**src/rtl/ram_access_ctrl.sv**
```systemverilog
// Request-side controller for a single-port synchronous RAM: issues one read or
// write at a time, waits out the RAM read latency and returns data with a parity check.
`timescale 1ns/1ps
module ram_access_ctrl #(
  parameter int MEM_WIDTH  = 16,
  parameter int ADDR_SIZE  = 10,
  parameter int RD_LATENCY = 1
) (
  input  logic                 clk,
  input  logic                 rst,
  input  logic                 req_valid,
  output logic                 req_ready,
  input  logic                 req_we,
  input  logic [ADDR_SIZE-1:0] req_addr,
  input  logic [MEM_WIDTH-1:0] req_wdata,
  output logic                 rsp_valid,
  input  logic                 rsp_ready,
  output logic [MEM_WIDTH-1:0] rsp_rdata,
  output logic                 rsp_parity_err,
  output logic [15:0]          err_count,
  output logic [MEM_WIDTH-1:0] ram_din,
  output logic [ADDR_SIZE-1:0] ram_addr,
  output logic                 ram_wr_en,
  output logic                 ram_rd_en,
  output logic                 ram_blk_select,
  output logic                 ram_addr_en,
  output logic                 ram_dout_en,
  input  logic [MEM_WIDTH-1:0] ram_dout,
  input  logic                 ram_parity
);

  typedef enum logic [2:0] {IDLE, WRITE, READ_ISSUE, READ_WAIT, RESP} state_t;

  localparam logic [1:0] LAT_LAST = 2'(RD_LATENCY - 1);

  state_t     state;
  logic [1:0] lat_cnt;

  // NOTE: every register here uses non-blocking (<=) so all state updates
  // see the pre-edge values of each other, and reset is sampled on the clock.
  always_ff @(posedge clk) begin
    if (!rst) begin
      state          <= IDLE;
      lat_cnt        <= '0;
      req_ready      <= 1'b0;
      rsp_valid      <= 1'b0;
      rsp_rdata      <= '0;
      rsp_parity_err <= 1'b0;
      err_count      <= '0;
      ram_din        <= '0;
      ram_addr       <= '0;
      ram_wr_en      <= 1'b0;
      ram_rd_en      <= 1'b0;
      ram_blk_select <= 1'b0;
      ram_addr_en    <= 1'b0;
      ram_dout_en    <= 1'b0;
    end else begin
      case (state)
        IDLE: begin
          req_ready <= 1'b1;
          if (req_valid && req_ready) begin
            ram_addr       <= req_addr;
            ram_din        <= req_wdata;
            req_ready      <= 1'b0;
            ram_blk_select <= 1'b1;
            ram_addr_en    <= 1'b1;
            if (req_we) begin
              state     <= WRITE;
              ram_wr_en <= 1'b1;
            end else begin
              state       <= READ_ISSUE;
              ram_rd_en   <= 1'b1;
              ram_dout_en <= 1'b1;
            end
          end
        end

        WRITE: begin
          // Ready is raised directly so back-to-back writes cost two cycles each.
          state          <= IDLE;
          ram_wr_en      <= 1'b0;
          ram_blk_select <= 1'b0;
          ram_addr_en    <= 1'b0;
          req_ready      <= 1'b1;
        end

        READ_ISSUE: begin
          state       <= READ_WAIT;
          ram_rd_en   <= 1'b0;
          ram_addr_en <= 1'b0;
          lat_cnt     <= '0;
        end

        READ_WAIT: begin
          if (lat_cnt == LAT_LAST) begin
            state          <= RESP;
            rsp_valid      <= 1'b1;
            rsp_rdata      <= ram_dout;
            rsp_parity_err <= (ram_parity != (^ram_dout));
            ram_blk_select <= 1'b0;
            ram_dout_en    <= 1'b0;
            if ((ram_parity != (^ram_dout)) && (err_count != 16'hFFFF))
              err_count <= err_count + 16'd1;
          end else begin
            lat_cnt <= lat_cnt + 2'd1;
          end
        end

        RESP: begin
          if (rsp_ready) begin
            state     <= IDLE;
            rsp_valid <= 1'b0;
            req_ready <= 1'b1;
          end
        end

        default: state <= IDLE;
      endcase
    end
  end

endmodule
```
**config.mk**
```make
export PLATFORM = ihp-sg13g2
export DESIGN_NAME = ram_access_ctrl
export DESIGN_NICKNAME = d
export VERILOG_FILES = /design/src/rtl/ram_access_ctrl.sv
export SDC_FILE = /design/constraint.sdc
export NUM_CORES = 1
export LEC_CHECK = 0
export BUFFER_PORTS_ARGS = -buffer_cell sg13g2_buf_4
export CAP_MARGIN = 20
export CORE_MARGIN = 24
export CORE_UTILIZATION = 47
export CTS_CLUSTER_SIZE = 7
export DETAILED_ROUTE_END_ITERATION = 7
export GPL_TIMING_DRIVEN = 0
export MAX_ROUTING_LAYER = Metal4
export PLACE_DENSITY = 0.82
export SLEW_MARGIN = 15
export SYNTH_ARGS = -nofsm -noshare
export SYNTH_HDL_FRONTEND = slang
export SYNTH_SLANG_ARGS = --single-unit
```
**constraint.sdc**
```tcl
create_clock -name clk -period 1.7 [get_ports clk]
set_clock_uncertainty 0.2 [all_clocks]
set_input_delay 0.34 -clock clk [delete_from_list [all_inputs] [get_ports clk]]
set_output_delay 0.34 -clock clk [all_outputs]
set_load 0.02 [all_outputs]
```
# Word-level counts from Yosys, hierarchy flattened
# Index checks and enable logic that the tools add are counted.
classes:
  mux: 24
  addsub: 2
  n_reduce_logical: 26
  n_eq_ne: 12
ops:
  columns: ["op", "count"]
  rows:
  - ["$reduce_and A3 Y1", 6]
  - ["$add A16 B1 Y16 const B", 1]
  - ["$ne A16 B16 Y1 const B", 1]
  - ["$reduce_xor A16 Y1", 1]
  - ["$ne A2 B2 Y1 const B", 6]
  - ["$pmux W3 S4", 1]
  - ["$reduce_bool A2 Y1", 6]
  - ["$mux W1", 10]
  - ["$pmux W1 S2", 5]
  - ["$reduce_and A2 Y1", 5]
  - ["$mux W3", 3]
  - ["$eq A3 B2 Y1 const B", 2]
  - ["$pmux W1 S3", 2]
  - ["$reduce_bool A3 Y1", 2]
  - ["$mux W2", 2]
  - ["$pmux W2 S2", 1]
  - ["$reduce_and A4 Y1", 1]
  - ["$eq A3 B1 Y1 const B", 1]
  - ["$eq A3 B3 Y1 const B", 1]
  - ["$logic_not A3 Y1", 1]
  - ["$add A2 B1 Y2 const B", 1]
  - ["$logic_and A1 B1 Y1", 2]
  - ["$logic_not A2 Y1", 1]
  - ["$reduce_or A2 Y1", 1]
  - ["$ne A1 B1 Y1", 1]
totals:
  output_inout_bits: 66
  inputBits: 48
  register_bits: 71
  wordCells: 78

# Depth between registers and ports, before layout
depth:
  depth_word: 4
  depth_mapped: 8
  depth_no_buf: 7

# Worst setup path after synthesis
# OpenSTA, ideal clock, no wires.
synth_timing:
  path_kind: "input -> register"
  startpoint: "input ram_parity"
  endpoint: "register err_count[4]"
  path_slack_ps: 1
  arrival_ps: 1377
  required_ps: 1378
  setup_ps: 122
  cell_stages: 7
  n_path_buf: 0
  path_cell_list: "xor2_1 xnor2_1 xnor2_1 xnor2_1 mux2_2 nor3_1 mux2_1"
synth_via:
  elab_chain_cells: 3
synth_lines:
  columns: ["item", "line", "text"]
  rows:
  - ["start, declared", "29", "input logic ram_parity"]
  - ["$ne A1 B1 Y1", "102", "if ((ram_parity != (^ram_dout)) && (err_count != 16'hFFFF))"]
  - ["$logic_and A1 B1 Y1", "102", null]
  - ["$reduce_and A3 Y1 (no source line)", null, null]
  - ["end signal, assigned", "103", "err_count <= err_count + 16'd1;"]
  - ["end, declared", "20", "output logic [15:0] err_count,"]
# Every way passes these cells.
# A chain may end at the register's enable or synchronous reset.

# Worst setup path after layout
layout_timing:
  startpoint: "register state[1]"
  endpoint: "register err_count[13]"
layout_via:
  elab_chain_cells: 2
layout_lines:
  columns: ["item", "line", "text"]
  rows:
  - ["start, declared", "36", "state_t state;"]
  - ["start signal, assigned", "43", "state <= IDLE;"]
  - ["start signal, assigned", "68", "state <= WRITE;"]
  - ["start signal, assigned", "71", "state <= READ_ISSUE;"]
  - ["$eq A3 B2 Y1", "58", "case (state)"]
  - ["$reduce_and A3 Y1 (no source line)", null, null]
# Every way passes these cells.

==> results.md <==
* Run status: finished, violations left
* Failing checks: max-fanout violations
* Synth Register Bits at 71
* Routed Antenna Nets at 0
* Dpl ws at -0.293 ns
* Grt total ovfl at 0
* PortBufs at roughly 110
* Crit Path Class: reg2reg
* Final core occ at about three quarters
* Peak VDD IR at approximately 0.0070 V
* Min Tclk post-route at around 1.6 ns
* Worst path top cell family by delay: simple AND/OR/NAND/NOR gates
* Die width at roughly 160 um
* Setup repair after global routing missed its margin: no
* Die ar. at approximately 27000 sq um
* Setup TNS at 0 ns
* Pwr Density at approximately 430 nW/um^2
* Largest net degree at the start of global routing at 17
* Final Cell Area at a little under 10000 sq um
* Drt pass-1 iters at 4
* Worst setup margin at about 0.08 ns
* Clock buffer depth at 2
* Clk sink count at 71
* Share of cells above drive strength 1 at 23.1%
* Synth area leaders: dfrbpq_1 55%, a21oi_1 8.4%, nand2_1 7.4%
* Total of max-cap violations at 0
* Gate count of the mapped netlist at 381
* Startpoint Class: flip-flop
* Max-fanout violation count at 1
* Hold Path Class: in2reg
* Primary FF master, synth: dfrbpq_1
* Placeable Area at between 10000 and 15000 sq um
* CTS HTree Levels at 4
* Sequential fraction of the synthesis area at a little over half
* Metal4 wire length at ~660 um
* Max Used Layer: Metal4
* Hold slack at ~0.085 ns
* Final count of hold timing violations at 0
* Slew @ Worst Pin at between 0.2 and 0.3 ns
* Ant. Diodes at 0
* Initial core utilization at approximately half
* CP endpoint kind: flip-flop
* Drt wl/cell at roughly 25 um
* DRT Wirelength at between 15000 and 20000 um
* Cell mode on critical path: buf_2
* Achievable Freq at 0.617 GHz
* WP buf/inv at 3
* Tcrit/Tclk final at between 90% and 100%
* Fin. max-slew vios at 0
* Count of cell types in the netlist at 28
* Largest stage delay, worst path at around 0.21 ns
* Antenna violations before repair at 0
* First-pass GRT wire length at between 20000 and 30000 um
* CTS Buf Count at 17
* Gr usage total at between 10% and 20%
* Nets@finish at 700
* Clock Latency Late Sink at 0.33 ns
* TritonCTS clock tree: done
* Area Overhead vs Synth at 56.0%
* 1st-iter DRT viols at 203
* Count leader, synth: dfrbpq_1
* # rows at 30
* Post-DP Area at between 8000 and 9000 sq um
* Die Height at 164 um
* GP Congestion at 0.682
* Placed insts at a little under 600
* Via count at 3471
* Metal2 wire length at ~9000 um
* Critical-path maximum fanout at 8
* Post-Layout Cell Count at 659
* Post-synthesis area per instance at between 15 and 20 sq um
* Total Power at ~4.3 mW
* Ys Warns at 1
* DR WL Metal3 at 7020 um
* # setup viols final at 0
* Synth top cells by count: 71 x dfrbpq_1, 65 x nand2_1, 59 x a21oi_1
* Vias in the first global route at 3606
* Slew HR at around nine tenths
* Tap cell count at 0
* Mapped Area at 6340 sq um
* Worst EP required at ~1.7 ns
* Slowest CP cell: dfrbpq_2
* Cells along the critical path: buf_8, nand4_1, buf_2, buf_2, or3_1, nor2_1, mux2_2, and3_1, mux2_1
* Clock-pin slew on the worst setup and hold paths at roughly 0.030 ns
* Cell taking the most area after synthesis: dfrbpq_1
* Root Buffer Master: buf_4
* Lkg Pwr at around 290 nW
* Synth top area share at 54.9%
* Post-detail-place hpwl at 12500 um
* I/O pin total at around 110
* Critical Path AT at around 1.6 ns
* Vias per Instance at roughly 5.3
* DRC at 0
## cell type report
type | count | area, sq um
timing repair buffer | 183 | 2590
fill | 548 | 3230
sequential | 71 | 3480
multi-input combinational | 271 | 2600
tie | 71 | 515
clock inverter | 9 | 49.0
clock buffer | 17 | 392
inverter | 15 | 85.3
buffer | 22 | 176
## tightest hold or removal path, stage by stage
cell and delay, ns:
buf_4 0.06, and2_1 0.07, mux2_1 0.11
## cells by family (layout without fill, tap and decap cells)
| group | after synthesis | after routing | synth area share [%] |
|---|---|---|---|
| XOR/XNOR | 19 | 19 | 4.35 |
| multiplexers | 13 | 13 | 3.84 |
| AO/OA/AOI/OAI | 99 | 99 | 14.5 |
| buffers and inverters | 38 | 246 | 4.24 |
| flip-flops | 71 | 71 | 54.9 |
| other | 1 | 71 | 0.115 |
| AND/OR/NAND/NOR | 140 | 140 | 18.1 |
## per-layer routing
layer,vias to the layer above,track usage [%]
Metal5,-,-
Metal4,0,0
Metal3,96,12.7
Metal2,1550,22.7
Metal1,1825,-
## repair_timing
action | CTS | global route
setup buffers | 3 | 2
pin swaps | 0 | 1
endpoints found under the setup margin | 30 | 26
endpoints found under the hold margin | 43 | 0
resized for setup | 12 | 7
hold buffers | 43 | 0
## registers in the layout, indices dropped and copies added (netlist names)
signal / cells
rsp_parity_err: 1
ram_dout_en: 1
ram_din: 16
lat_cnt: 2
ram_addr_en: 1
req_ready: 1
rsp_valid: 1
state: 3
ram_addr: 10
rsp_rdata: 16
ram_blk_select: 1
ram_wr_en: 1
ram_rd_en: 1
err_count: 16
## worst paths after layout
kind	startpoint	to	slack, ns	cells after the start
min	rst	err_count[10]	0.09	3
max reg2reg	state[1]	err_count[13]	0.08	9
min reg2reg	rsp_rdata[11]	rsp_rdata[11]	0.10	2
max	state[1]	err_count[13]	0.08	9
## cells in the final DEF, fill, tap and decap left out, types with 2 or more instances in the layout
cell,count
and3_1,3
a221oi_1,2
or3_1,3
tiehi,71
a22oi_1,3
a21oi_1,59
nand4_1,4
nand3_1,6
mux2_1,9
inv_1,22
and4_1,2
or2_1,2
nor2_1,28
and2_1,10
xor2_1,4
xnor2_1,15
dlygate4sd3_1,43
dfrbpq_2,2
mux2_2,4
inv_2,2
nor3_1,9
buf_4,117
dfrbpq_1,69
o21ai_1,34
nand2b_1,3
nand2_1,65
buf_2,6
nand3b_1,2
buf_8,18
buf_1,38
nor3_2,2
## power by group
group | internal [mW] | total [mW] | switching [mW]
Sequential | 2.37 | 2.41 | 0.0378
Clock | 0.724 | 1.19 | 0.469
Combinational | 0.315 | 0.661 | 0.346
Total | 3.41 | 4.26 | 0.853
Note: power is estimated with default switching activity, not from simulation.
